File: config.mk
export PLATFORM = ihp-sg13g2
export DESIGN_NAME = fifo_rd_packer
export DESIGN_NICKNAME = d
export VERILOG_FILES = /design/src/rtl/fifo_rd_packer.sv
export SDC_FILE = /design/constraint.sdc
export NUM_CORES = 1
export LEC_CHECK = 0
export ABC_AREA = 1
export BUFFER_PORTS_ARGS = -buffer_cell sg13g2_buf_2
export CAP_MARGIN = 20
export CORE_ASPECT_RATIO = 1.75
export CORE_MARGIN = 18
export CORE_UTILIZATION = 45
export CTS_CLUSTER_SIZE = 8
export DETAILED_ROUTE_END_ITERATION = 6
export PLACE_DENSITY = 0.67
export SLEW_MARGIN = 20
export SYNTH_ARGS = -nofsm -noshare
export SYNTH_HDL_FRONTEND = slang
export SYNTH_SLANG_ARGS = --single-unit
export TNS_END_PERCENT = 20
File: constraint.sdc
create_clock -name clk -period 1 [get_ports clk]
set_input_delay 0.05 -clock clk [delete_from_list [all_inputs] [get_ports clk]]
set_output_delay 0.05 -clock clk [all_outputs]
set_load 0.05 [all_outputs]
File: src/rtl/fifo_rd_packer.sv
// fifo_rd_packer: drains a registered-read FIFO and packs LANES entries
// into one wide word on a valid/ready output, with partial-word flush.
module fifo_rd_packer #(
   parameter int WIDTH = 8,
   parameter int LANES = 4
) (
   input  logic                   clk,
   input  logic                   reset,
   input  logic                   i_empty,
   output logic                   o_rd,
   input  logic [WIDTH-1:0]       i_rddata,
   input  logic                   i_flush,
   output logic                   o_valid,
   input  logic                   i_ready,
   output logic [WIDTH*LANES-1:0] o_data,
   output logic [LANES-1:0]       o_keep
);

   localparam int IW = $clog2(LANES);
   localparam int CW = IW + 1;
   localparam logic [CW-1:0] FULL = CW'(LANES);
   localparam logic [CW:0] LANES_W = (CW+1)'(LANES);

   logic [LANES-1:0][WIDTH-1:0] acc_q, acc_d;
   logic [LANES-1:0][WIDTH-1:0] data_q, data_d;
   logic [LANES-1:0]            keep_q, keep_d;
   logic [CW-1:0]               cnt_q, cnt_d, eff_cnt;
   logic                        valid_q, valid_d;
   logic                        pend_q, pend_d;
   logic                        flush_q, flush_d;
   logic                        flush_go, xfer, rd;

   // eff_cnt lets a pop issue in the same cycle the accumulator empties
   always_comb begin
      flush_go = flush_q && !pend_q && (cnt_q != '0);
      xfer     = ((cnt_q == FULL) || flush_go) && (!valid_q || i_ready);
      eff_cnt  = xfer ? '0 : cnt_q;
      rd       = !reset && !i_empty && !flush_q &&
                 (({1'b0, eff_cnt} + (CW+1)'(pend_q)) < LANES_W);
   end

   always_comb begin
      acc_d   = acc_q;
      data_d  = data_q;
      keep_d  = keep_q;
      valid_d = valid_q;
      cnt_d   = eff_cnt;
      pend_d  = rd;
      flush_d = flush_q;
      if (xfer) begin
         valid_d = 1'b1;
         for (int k = 0; k < LANES; k++) begin
            keep_d[k] = CW'(k) < cnt_q;
            data_d[k] = keep_d[k] ? acc_q[k] : '0;
         end
      end else if (valid_q && i_ready) begin
         valid_d = 1'b0;
      end
      if (pend_q) begin
         acc_d[eff_cnt[IW-1:0]] = i_rddata;
         cnt_d = eff_cnt + 1'b1;
      end
      // a flush with nothing held or in flight retires silently
      if (flush_q) begin
         if ((xfer && flush_go) || (cnt_q == '0 && !pend_q)) begin
            flush_d = 1'b0;
         end
      end else if (i_flush) begin
         flush_d = 1'b1;
      end
   end

   always_ff @(posedge clk) begin
      if (reset) begin
         acc_q   <= '0;
         data_q  <= '0;
         keep_q  <= '0;
         valid_q <= 1'b0;
         cnt_q   <= '0;
         pend_q  <= 1'b0;
         flush_q <= 1'b0;
      end else begin
         acc_q   <= acc_d;
         data_q  <= data_d;
         keep_q  <= keep_d;
         valid_q <= valid_d;
         cnt_q   <= cnt_d;
         pend_q  <= pend_d;
         flush_q <= flush_d;
      end
   end

   assign o_rd    = rd;
   assign o_valid = valid_q;
   assign o_data  = data_q;
   assign o_keep  = keep_q;

endmodule

File: ihp-sg13g2_excerpts/config.mk
# From ihp-sg13g2/config.mk (excerpt)
# The design's config.mk overrides what is set with ?=.
export DONT_USE_CELLS += \
sg13g2_lgcp_1 \
sg13g2_sighold \
sg13g2_slgcp_1 \
sg13g2_dfrbp_2
export MIN_ROUTING_LAYER    ?= Metal2
export MAX_ROUTING_LAYER    ?= Metal5
File: ihp-sg13g2_excerpts/tech.lef
# From ihp-sg13g2/lef/sg13g2_tech.lef (excerpt)
LAYER Metal1
  TYPE ROUTING ;
  DIRECTION HORIZONTAL ;
  PITCH 0.42 ;
  WIDTH 0.16 ;
END Metal1
LAYER Metal2
  TYPE ROUTING ;
  DIRECTION VERTICAL ;
  PITCH 0.48 ;
  WIDTH 0.20 ;
END Metal2
LAYER Metal3
  TYPE ROUTING ;
  DIRECTION HORIZONTAL ;
  PITCH 0.42 ;
  WIDTH 0.20 ;
END Metal3
LAYER Metal4
  TYPE ROUTING ;
  DIRECTION VERTICAL ;
  PITCH 0.48 ;
  WIDTH 0.20 ;
END Metal4
LAYER Metal5
  TYPE ROUTING ;
  DIRECTION HORIZONTAL ;
  PITCH 0.42 ;
  WIDTH 0.20 ;
END Metal5
# From ihp-sg13g2/lef/sg13g2_stdcell.lef (excerpt)
SITE CoreSite
  CLASS CORE ;
  SIZE 0.48 BY 3.78 ;
END CoreSite
File: ihp-sg13g2_excerpts/setRC.tcl
# From ihp-sg13g2/setRC.tcl (excerpt)
# kohm/um and pF/um, for estimates until the routed wires are extracted.
set_layer_rc -layer Metal2 -resistance 2.53519E-03 -capacitance 1.69121E-04
set_layer_rc -layer Metal3 -resistance 1.54329E-03 -capacitance 1.82832E-04
set_layer_rc -layer Metal4 -resistance 6.31424E-04 -capacitance 1.66454E-04
set_layer_rc -layer Metal5 -resistance 6.84051E-04 -capacitance 8.57431E-05
set_wire_rc -signal -resistance 2.07259E-03 -capacitance 1.73072E-04
set_wire_rc -clock -resistance 2.48603E-03 -capacitance 1.44812E-04
File: ihp-sg13g2_excerpts/cells.lib
/* An excerpt, not the whole library; the values are those that the flow read. It holds, for a
   selection of cell families, the type with the most instances after synthesis of the first run.
   Some cells of the worst setup path after layout of the first run are included. Delay tables are
   given for some arcs of that path, cut to the rows and columns near its slews and loads. The other
   tables are samples, cut to their first index points. Everything else is left out. */
/* ihp-sg13g2/lib/sg13g2_stdcell_typ_1p20V_25C.lib */
library (sg13g2_stdcell_typ_1p20V_25C) {
  delay_model : table_lookup;
  capacitive_load_unit (1,pf);
  leakage_power_unit : "1pW";
  time_unit : "1ns";
  voltage_unit : "1V";
  nom_temperature : 25;
  nom_voltage : 1.2;
  operating_conditions (sg13g2_stdcell_typ_1p20V_25C) {
    process : 1;
    temperature : 25;
    voltage : 1.2;
  }
  lu_table_template (TIMING_DELAY_7x7ds1) {
    variable_1 : input_net_transition;
    variable_2 : total_output_net_capacitance;
  }
  power_lut_template (passive_POWER_7x1ds1) {
    variable_1 : input_transition_time;
  }
  cell (sg13g2_a21oi_1) {
    area : 9.072;
    cell_leakage_power : 114.477;
    pin (Y) {
      direction : "output";
      function : "!((A1*A2)+B1)";
    }
    pin (A1) {
      direction : "input";
      capacitance : 0.00301392;
      rise_capacitance : 0.00298592;
      fall_capacitance : 0.00304192;
    }
    pin (A2) {
      direction : "input";
      capacitance : 0.00304949;
      rise_capacitance : 0.00309582;
      fall_capacitance : 0.00300316;
    }
    pin (B1) {
      direction : "input";
      capacitance : 0.00287829;
      rise_capacitance : 0.0029488;
      fall_capacitance : 0.00280779;
    }
  }
  cell (sg13g2_buf_8) {
    area : 23.5872;
    pin (X) {
      direction : "output";
      function : "A";
      timing () {
        related_pin : "A";
        timing_sense : positive_unate;
        timing_type : combinational;
        cell_rise (TIMING_DELAY_7x7ds1) {
          index_1 ("0.0186, 0.0966");
          index_2 ("0.001, 0.1872");
          values ( \
            "0.0558704, 0.128711", \
            "0.0936785, 0.167695" \
          );
        }
      }
    }
    pin (A) {
      direction : "input";
      capacitance : 0.00856578;
      rise_capacitance : 0.00870885;
      fall_capacitance : 0.00842272;
    }
  }
  cell (sg13g2_dfrbpq_1) {
    area : 48.9888;
    cell_leakage_power : 510.516;
    pin (Q) {
      direction : "output";
      function : "IQ";
    }
    pin (CLK) {
      direction : "input";
      capacitance : 0.00276968;
      rise_capacitance : 0.00296935;
      fall_capacitance : 0.00253673;
      internal_power () {
        rise_power (passive_POWER_7x1ds1) {
          index_1 ("0.0186, 0.0966, 0.174");
          values ( \
            "0.0110468, 0.0106605, 0.0106869" \
          );
        }
      }
    }
    pin (D) {
      direction : "input";
      capacitance : 0.00141962;
      rise_capacitance : 0.00140953;
      fall_capacitance : 0.00142972;
    }
    pin (RESET_B) {
      direction : "input";
      capacitance : 0.00508666;
      rise_capacitance : 0.00509659;
      fall_capacitance : 0.00507838;
    }
    ff (IQ,IQN) {
      clear : "RESET_B'";
      clocked_on : "CLK";
      next_state : "D";
    }
  }
  cell (sg13g2_dfrbpq_2) {
    area : 50.8032;
    pin (Q) {
      direction : "output";
      function : "IQ";
      timing () {
        related_pin : "CLK";
        timing_sense : non_unate;
        timing_type : rising_edge;
        cell_fall (TIMING_DELAY_7x7ds1) {
          index_1 ("0.0186, 0.0966");
          index_2 ("0.001, 0.0468, 0.078");
          values ( \
            "0.166796, 0.229169, 0.264228", \
            "0.204373, 0.266674, 0.301771" \
          );
        }
      }
    }
    pin (CLK) {
      direction : "input";
      capacitance : 0.00277906;
      rise_capacitance : 0.00297907;
      fall_capacitance : 0.00254571;
    }
    pin (D) {
      direction : "input";
      capacitance : 0.00142328;
      rise_capacitance : 0.00141333;
      fall_capacitance : 0.00143324;
    }
    pin (RESET_B) {
      direction : "input";
      capacitance : 0.00513072;
      rise_capacitance : 0.00514108;
      fall_capacitance : 0.00512209;
    }
    ff (IQ,IQN) {
      clear : "RESET_B'";
      clocked_on : "CLK";
      next_state : "D";
    }
  }
  cell (sg13g2_inv_1) {
    area : 5.4432;
    cell_leakage_power : 63.0032;
    pin (Y) {
      direction : "output";
      function : "!(A)";
    }
    pin (A) {
      direction : "input";
      capacitance : 0.00286745;
      rise_capacitance : 0.0029192;
      fall_capacitance : 0.00281571;
    }
  }
  cell (sg13g2_inv_2) {
    area : 7.2576;
    pin (Y) {
      direction : "output";
      function : "!(A)";
      timing () {
        related_pin : "A";
        timing_sense : negative_unate;
        timing_type : combinational;
        cell_rise (TIMING_DELAY_7x7ds1) {
          index_1 ("0.0186, 0.0966");
          index_2 ("0.001, 0.0468, 0.078");
          values ( \
            "0.0178818, 0.0843021, 0.127549", \
            "0.0336635, 0.126716, 0.171697" \
          );
        }
      }
    }
    pin (A) {
      direction : "input";
      capacitance : 0.00567488;
      rise_capacitance : 0.0057764;
      fall_capacitance : 0.00557335;
    }
  }
  cell (sg13g2_nand2_1) {
    area : 7.2576;
    cell_leakage_power : 81.2456;
    pin (Y) {
      direction : "output";
      function : "!(A*B)";
    }
    pin (A) {
      direction : "input";
      capacitance : 0.00288593;
      rise_capacitance : 0.00292764;
      fall_capacitance : 0.00284422;
    }
    pin (B) {
      direction : "input";
      capacitance : 0.00297812;
      rise_capacitance : 0.00309603;
      fall_capacitance : 0.0028602;
    }
  }
  cell (sg13g2_nand2_2) {
    area : 10.8864;
    pin (Y) {
      direction : "output";
      function : "!(A*B)";
      timing () {
        related_pin : "A";
        timing_sense : negative_unate;
        timing_type : combinational;
        cell_fall (TIMING_DELAY_7x7ds1) {
          index_1 ("0.0186, 0.0966");
          index_2 ("0.001, 0.0468");
          values ( \
            "0.027759, 0.128487", \
            "0.0486642, 0.169885" \
          );
        }
      }
    }
    pin (A) {
      direction : "input";
      capacitance : 0.00559162;
      rise_capacitance : 0.00568422;
      fall_capacitance : 0.00549903;
    }
    pin (B) {
      direction : "input";
      capacitance : 0.00571313;
      rise_capacitance : 0.00595231;
      fall_capacitance : 0.00547395;
    }
  }
  cell (sg13g2_o21ai_1) {
    area : 9.072;
    cell_leakage_power : 126.64;
    pin (Y) {
      direction : "output";
      function : "!((A1+A2)*B1)";
    }
    pin (A1) {
      direction : "input";
      capacitance : 0.00337155;
      rise_capacitance : 0.00346418;
      fall_capacitance : 0.00327892;
    }
    pin (A2) {
      direction : "input";
      capacitance : 0.0033406;
      rise_capacitance : 0.00352754;
      fall_capacitance : 0.00315366;
    }
    pin (B1) {
      direction : "input";
      capacitance : 0.00320963;
      rise_capacitance : 0.00329962;
      fall_capacitance : 0.00311964;
    }
  }
}
; The excerpt's cells in the synthesized netlist of the first run
[synth_cell_usage]
columns = cell_type, n, area_um2
row1 = dfrbpq_1, 74, 3625.2
row2 = a21oi_1, 74, 671.3
row3 = nand2_1, 48, 348.4
row4 = inv_1, 46, 250.4
row5 = o21ai_1, 33, 299.4
row6 = nand2_2, 5, 54.4
row7 = buf_8, 4, 94.3
row8 = inv_2, 2, 14.5
row9 = types not in the excerpt (12), 70, 642.3
row10 = all cells, 356, 6000.2

; Cell delays on the worst setup path of the routed design of the first run
; Extracted parasitics: loads include the wires, and delays are computed at the effective capacitance, not at the whole load.
[layout_launch]
path_kind = register to output
launch_clk_at_ns = 0.2950
[layout_path_arcs]
columns = cell_type, pins, edge_in_out, wire_delay_in_ns, input_slew_ns, fanout, load_pF, cell_delay_ns, out_arrival_ns
row1 = dfrbpq_2, CLK -> Q, rise -> fall, 0.0000, 0.0270, 2, 0.0129, 0.1870, 0.4820
row2 = inv_2, A -> Y, fall -> rise, 0.0002, 0.0330, 1, 0.0061, 0.0287, 0.5108
row3 = nand2_2, A -> Y, rise -> fall, 0.0000, 0.0220, 2, 0.0186, 0.0675, 0.5784
row4 = nand2_2, A -> Y, fall -> rise, 0.0004, 0.0669, 3, 0.0262, 0.0763, 0.6551
row5 = nand2_2, A -> Y, rise -> fall, 0.0005, 0.0690, 2, 0.0142, 0.0740, 0.7296
row6 = a21oi_2, A1 -> Y, fall -> rise, 0.0002, 0.0598, 2, 0.0094, 0.0813, 0.8111
row7 = and2_1, A -> X, rise -> rise, 0.0001, 0.0683, 1, 0.0098, 0.1140, 0.9252
row8 = buf_8, A -> X, rise -> rise, 0.0001, 0.0527, 1, 0.0527, 0.0923, 1.0176
[layout_capture]
t_arrival_ns = 1.0185
t_required_ns = 0.9500
path_slack_ns = -0.0685

==> results.md, run 1 <==
- Outcome: complete, but fails checks
- Violated checks: fanout limit, setup timing
- Setup Viol. Count Final: 35
- # Taps: 0
- Cell count after synthesis: 356
- Seq/Total Area, Yosys: 60.42%
- Non-filler cells, final: ~570
- Final worst slack: -68.51 ps
- DRC Markers: 0
- Reg clk slew, reported paths: 30 ps
- Buf/Inv on CP: 2
- DR iter-0 viols: 165
- Crit path top cell by count: nand2_2
- Total wire length: ~12000 microns
- Clock skew: approximately 4.1 ps
- Cell with the biggest individual delay on the critical path: dfrbpq_2
- Critical Path End Type: primary output
- Worst endpoint required time: roughly 950 ps
- Rel. slew slack: 91.64%
- Crit-path max cell delay: roughly 190 ps
- RSZ-0062 raised after global routing: true
- Pleak: ~340 nW
- Die width: 123.3 microns
- Top Ports: 51
- TNS Setup: -739.0 ps
- Max Cap Viol: 0
- Fraction of layout cells with a size suffix above 1: between 20 and 30%
- TritonCTS Sinks: 74
- Total congestion overflow: 0
- First-pass GRT wire length: 18710 microns
- Pre-CTS setup slack: -1.788 ps
- Worst VDD drop: 11.22 mV
- Placed cells: 510
- Synthesized area: roughly 6000 sq um
- Critical setup path kind: register to primary output
- Final period utilization: 106.9%
- GR Util All Layers: 7.349%
- Rows: 40
- Ys Warns: 1
- Post-route minimum period: 1069 ps
- DPL Wire Length: approximately 9000 microns
- Arrival time at the worst endpoint: 1020 ps
- Die ar.: roughly 23000 sq um
- Final #Nets: roughly 580
- Vias in the first global route: between 2000 and 3000
- Final core occ: 66.67%
- FILL cells: 631
- Largest net degree at the start of global routing: 17
- ANT nets after route: 0
- Via count: 2977
- Post-synthesis cell type with the largest combined area: dfrbpq_1
- Area fraction of the dominant cell type after synthesis: 60.42%
- Number of synthesized register bits: 74
- CP top delay family: simple AND/OR/NAND/NOR gates
- Clock Latency Late Sink: around 300 ps
- Worst hold path type: input port to register
- Synthesis-to-finish area growth: 45.96%
- Synth top area cells: dfrbpq_1, a21oi_1, nand2_1, o21ai_1, inv_1
- Slew Limit Fails: 0
- Crit-path cells: inv_2, nand2_2, nand2_2, nand2_2, a21oi_2, and2_1, buf_8
- CTS root buffer: buf_8
- Max-fanout violation count: 1
- Cts bufs inserted: 17
- Initial antenna violation count: 0
- Wire length per cell: around 22 microns
- Htree depth: 4
- Least-Margin Pin Slew: 209.5 ps
- # diodes: 0
- PD cells: 897.5 nW/um^2
- Die Y: around 190 microns
- CTS tree: done
- GPL Wtd Cong: 0.4746
- Vias per cell: 5.250
- Crit-path max FO: 3
- Library cells used by synthesis: 20
- Core ar.: 13140 sq um
- Fmax: ~0.94 GHz
- CP Launch Type: register
- Syn_area_per_cell: 16.85 sq um
- Pre-Repair DR Iteration Count: 4
- PortBufs: 50
- Clock Path Buffers: 2
- Final Hold Fails: 0
- Initial core utilization: 45.68%
==> cell type report <==
cell class / instances / area, sq um / area share [%]
clock buffers: 17 / 749.3 / 8.556
inverters: 48 / 266.7 / 3.045
repair buffers: 139 / 1531 / 17.48
multi-input cells: 209 / 2009 / 22.93
clock inverters: 6 / 32.66 / 0.3729
tie cells: 74 / 537.1 / 6.132
flip-flops and latches: 74 / 3632 / 41.48
==> sequential cells by signal, indices dropped and copies added (netlist names) <==
| register | cells |
|---|---|
| acc_q | 32 |
| o_data | 32 |
| o_keep | 4 |
| cnt_q | 3 |
| flush_q | 1 |
| o_valid | 1 |
| pend_q | 1 |
==> cell families (layout without fill, tap and decap cells) <==
| family | Yosys count | after routing | share of synthesized area (%) |
|---|---|---|---|
| DFF | 74 | 74 | 60.42 |
| and+or+nand+nor | 101 | 101 | 14.48 |
| buffers and inverters | 72 | 210 | 8.558 |
| other | 1 | 74 | 0.1210 |
| AOI/OAI and AO/OA | 108 | 108 | 16.42 |
==> worst paths after layout <==
kind,startpoint,endpoint,slack (ps),cells after the start
setup / recovery,pend_q$_SDFF_PP0_,o_rd,-70,7
hold / removal,i_ready,flush_q$_SDFF_PP0_,40,4
setup reg to reg,pend_q$_SDFF_PP0_,o_data[3]$_SDFFE_PP0P_,-70,9
hold reg to reg,acc_q[22]$_SDFFE_PP0P_,acc_q[22]$_SDFFE_PP0P_,290,2
==> where the power goes <==
part / internal (mW) / switching (mW) / total, mW
Clock: 2.41 / 0.982 / 3.39
Sequential: 4.07 / 0.0159 / 4.08
Combinational: 0.164 / 0.222 / 0.386
==> layer usage <==
metal / track usage (%) / vias up / wire length [microns]
Metal5: 0 / - / 0
Metal3: 9.027 / 78 / 4187
Metal2: 22.00 / 1299 / 7537
Metal4: 0.1002 / 0 / 587
Metal1: - / 1600 / -
==> worst min-delay path, stage by stage <==
cell	delay [ps]
buf_2	60
nor2b_1	60
a21oi_1	100
nor2_1	40
==> cell usage in the layout, fill, tap and decap left out, drive strengths merged, types with 2 or more instances in the layout <==
master and count:
buf 146, a21oi 75, tiehi 74, dfrbpq 74
inv 54, nand2 53, o21ai 33, nand3 21
nand4 17, dlygate4sd3 10, nor2 4, nor3 2
and2 2
==> synth_stat cells <==
master    number
a21oi_1       74
a21oi_2        1
and2_1         2
buf_1         15
buf_2          5
buf_8          4
dfrbpq_1      74
inv_1         46
inv_2          2
nand2_1       48
nand2_2        5
nand2b_1       1
nand3_1       21
nand4_1       17
nor2_1         2
nor2_2         2
nor2b_1        1
nor3_1         2
o21ai_1       33
tiehi          1
==> through the flow <==
step | total power, mW | area [sq um] | hold slack (ps)
after floorplan | 4.286 | 6530 | 149.1
after global placement | 4.387 | 7245 | 240.2
after detailed placement | 4.394 | 7245 | 246.6
after CTS | 7.855 | 8364 | 37.85
after global routing | 8.082 | 8758 | 34.24
final | 7.860 | 8758 | 40.05
==> timing repair <==
item	in CTS	in global routing
hold buffers	10	0
pin swaps	6	23
hold endpoints to repair	12	0
gates resized for setup	18	54
setup buffers	14	10
setup endpoints to repair	4	60
(Power assumes the default switching activity.)
==> run 2: changes to the inputs <==
==> constraint.sdc (replaced) <==
create_clock -name clk -period 1 [get_ports clk]
set_input_delay 0.1 -clock clk [delete_from_list [all_inputs] [get_ports clk]]
set_output_delay 0.1 -clock clk [all_outputs]
set_load 0.05 [all_outputs]
==> results.md, run 2 (synthesized netlist as in run 1, its figures left out) <==
- TNS Setup: -724.9 ps
- Max Cap Viol: 0
- Buf/Inv on CP: 2
- Pleak: around 360 nW
- Fraction of layout cells with a size suffix above 1: 21.04%
- Min Hold Slack: roughly 18 ps
- Final core occ: between 60% and 70%
- GR Util All Layers: approximately 7.3%
- Violated checks: fanout limit, setup timing
- Setup Viol. Count Final: 26
- Vias in the first global route: between 2000 and 3000
- Crit-path max cell delay: between 200 and 250 ps
- PortBufs: 50
- Worst endpoint required time: 900 ps
- TritonCTS Sinks: 74
- Core ar.: between 10000 and 15000 sq um
- CTS tree: done
- Largest net degree at the start of global routing: 17
- CP top delay family: buffers and inverters
- CP Launch Type: register
- Final worst slack: -80.65 ps
- Reg clk slew, reported paths: ~30 ps
- Total wire length: 11710 microns
- Synthesis-to-finish area growth: 36.44%
- Placed cells: 504
- Dpl cell area: 7203 sq um
- Initial antenna violation count: 0
- Commonest non-fill, non-tap cell in the layout: tiehi
- Crit-path cells: buf_1, a21oi_2, and2_2, buf_8
- Arrival time at the worst endpoint: 980 ps
- Least-Margin Pin Slew: 193.0 ps
- Final Hold Fails: 0
- PD cells: 949.6 nW/um^2
- Rows: 40
- Critical setup path kind: register to primary output
- Top Ports: 51
- Die ar.: 23270 sq um
- Pre-CTS setup slack: 2.790 ps
- ANT nets after route: 0
- CTS root buffer: buf_8
- Initial core utilization: a little under half
- DRC Markers: 0
- Commonest non-fill, non-tap cells in the layout: tiehi, a21oi_1, dfrbpq_1, buf_2, inv_1
- Cell with the biggest individual delay on the critical path: dfrbpq_1
- Htree depth: 4
- Post-route minimum period: approximately 1100 ps
- Final #Nets: between 500 and 600
- DPL Wire Length: a little under 9000 microns
- Clock Latency Late Sink: 290 ps
- Die Y: 188.8 microns
- DR iter-0 viols: between 150 and 200
- Clock Path Buffers: 2
- Die width: 123.3 microns
- Final period utilization: 108.1%
- Slew Limit Fails: 0
- RSZ-0062 raised after global routing: true
- GPL Wtd Cong: 0.4759
- Outcome: complete, but fails checks
- Cts bufs inserted: 17
- Max-fanout violation count: 1
- Total chip power: 7.774 mW
- Pre-Repair DR Iteration Count: 4
- Design Area, Final: just over 8000 sq um
- Worst hold path type: input port to register
- Total congestion overflow: 0
- Clock skew: 3.047 ps
- Worst VDD drop: between 15 and 20 mV
- First-pass GRT wire length: 18400 microns
- Non-filler cells, final: 537
- # diodes: 0
- # Taps: 0
- Crit-path max FO: 7
- Rel. slew slack: 92.30%
- Fmax: 0.9254 GHz
- Via count: 2832
- Wire length per cell: about 22 microns
- Vias per cell: 5.274
- Critical Path End Type: primary output
## run 2: worst min-delay path, cell delays in order
cell	delay [ps]
buf_2	60
o21ai_1	80
nor2_1	40
## run 2: path summary, 6_finish.rpt
| check | slack, ps | cells past startpoint | start | to |
|---|---|---|---|---|
| worst max register to register | -60 | 9 | cnt_q[1]$_SDFF_PP0_ | o_keep[3]$_SDFFE_PP0P_ |
| worst max-delay path | -80 | 4 | cnt_q[2]$_SDFF_PP0_ | o_rd |
| worst min-delay path | 20 | 3 | i_flush | flush_q$_SDFF_PP0_ |
| worst min register to register | 280 | 2 | acc_q[20]$_SDFFE_PP0P_ | acc_q[20]$_SDFFE_PP0P_ |
## run 2: repair_timing
action,CTS,global route
hold buffers,1,0
setup buffers,9,0
endpoints found under the setup margin,4,57
pin swaps,4,2
hold endpoints to repair,1,0
resized for setup,15,15
## run 2: cell type report
cell class                      instances  area (sq um)
Clock buffer                           17         749.3
Clock inverter                          6         32.66
Fill cell                             683          4950
Inverter                               48         270.3
Multi-Input combinational cell        209          1880
Sequential cell                        74          3631
Tie cell                               74         537.1
Timing Repair Buffer                  109          1087
## run 2: metal layers
metal   vias to the layer above  wire (microns)  global-route usage [%]
Metal1                     1535               -                       -
Metal2                     1240            7006                   21.22
Metal3                       53            4291                   9.523
Metal4                        4             396                       0
Metal5                        -              20                       0
## run 2: report_power, final
group	internal, mW	total, mW	switching [mW]
Combinational	0.107	0.307	0.200
Clock	2.41	3.38	0.976
Sequential	4.07	4.08	0.0166
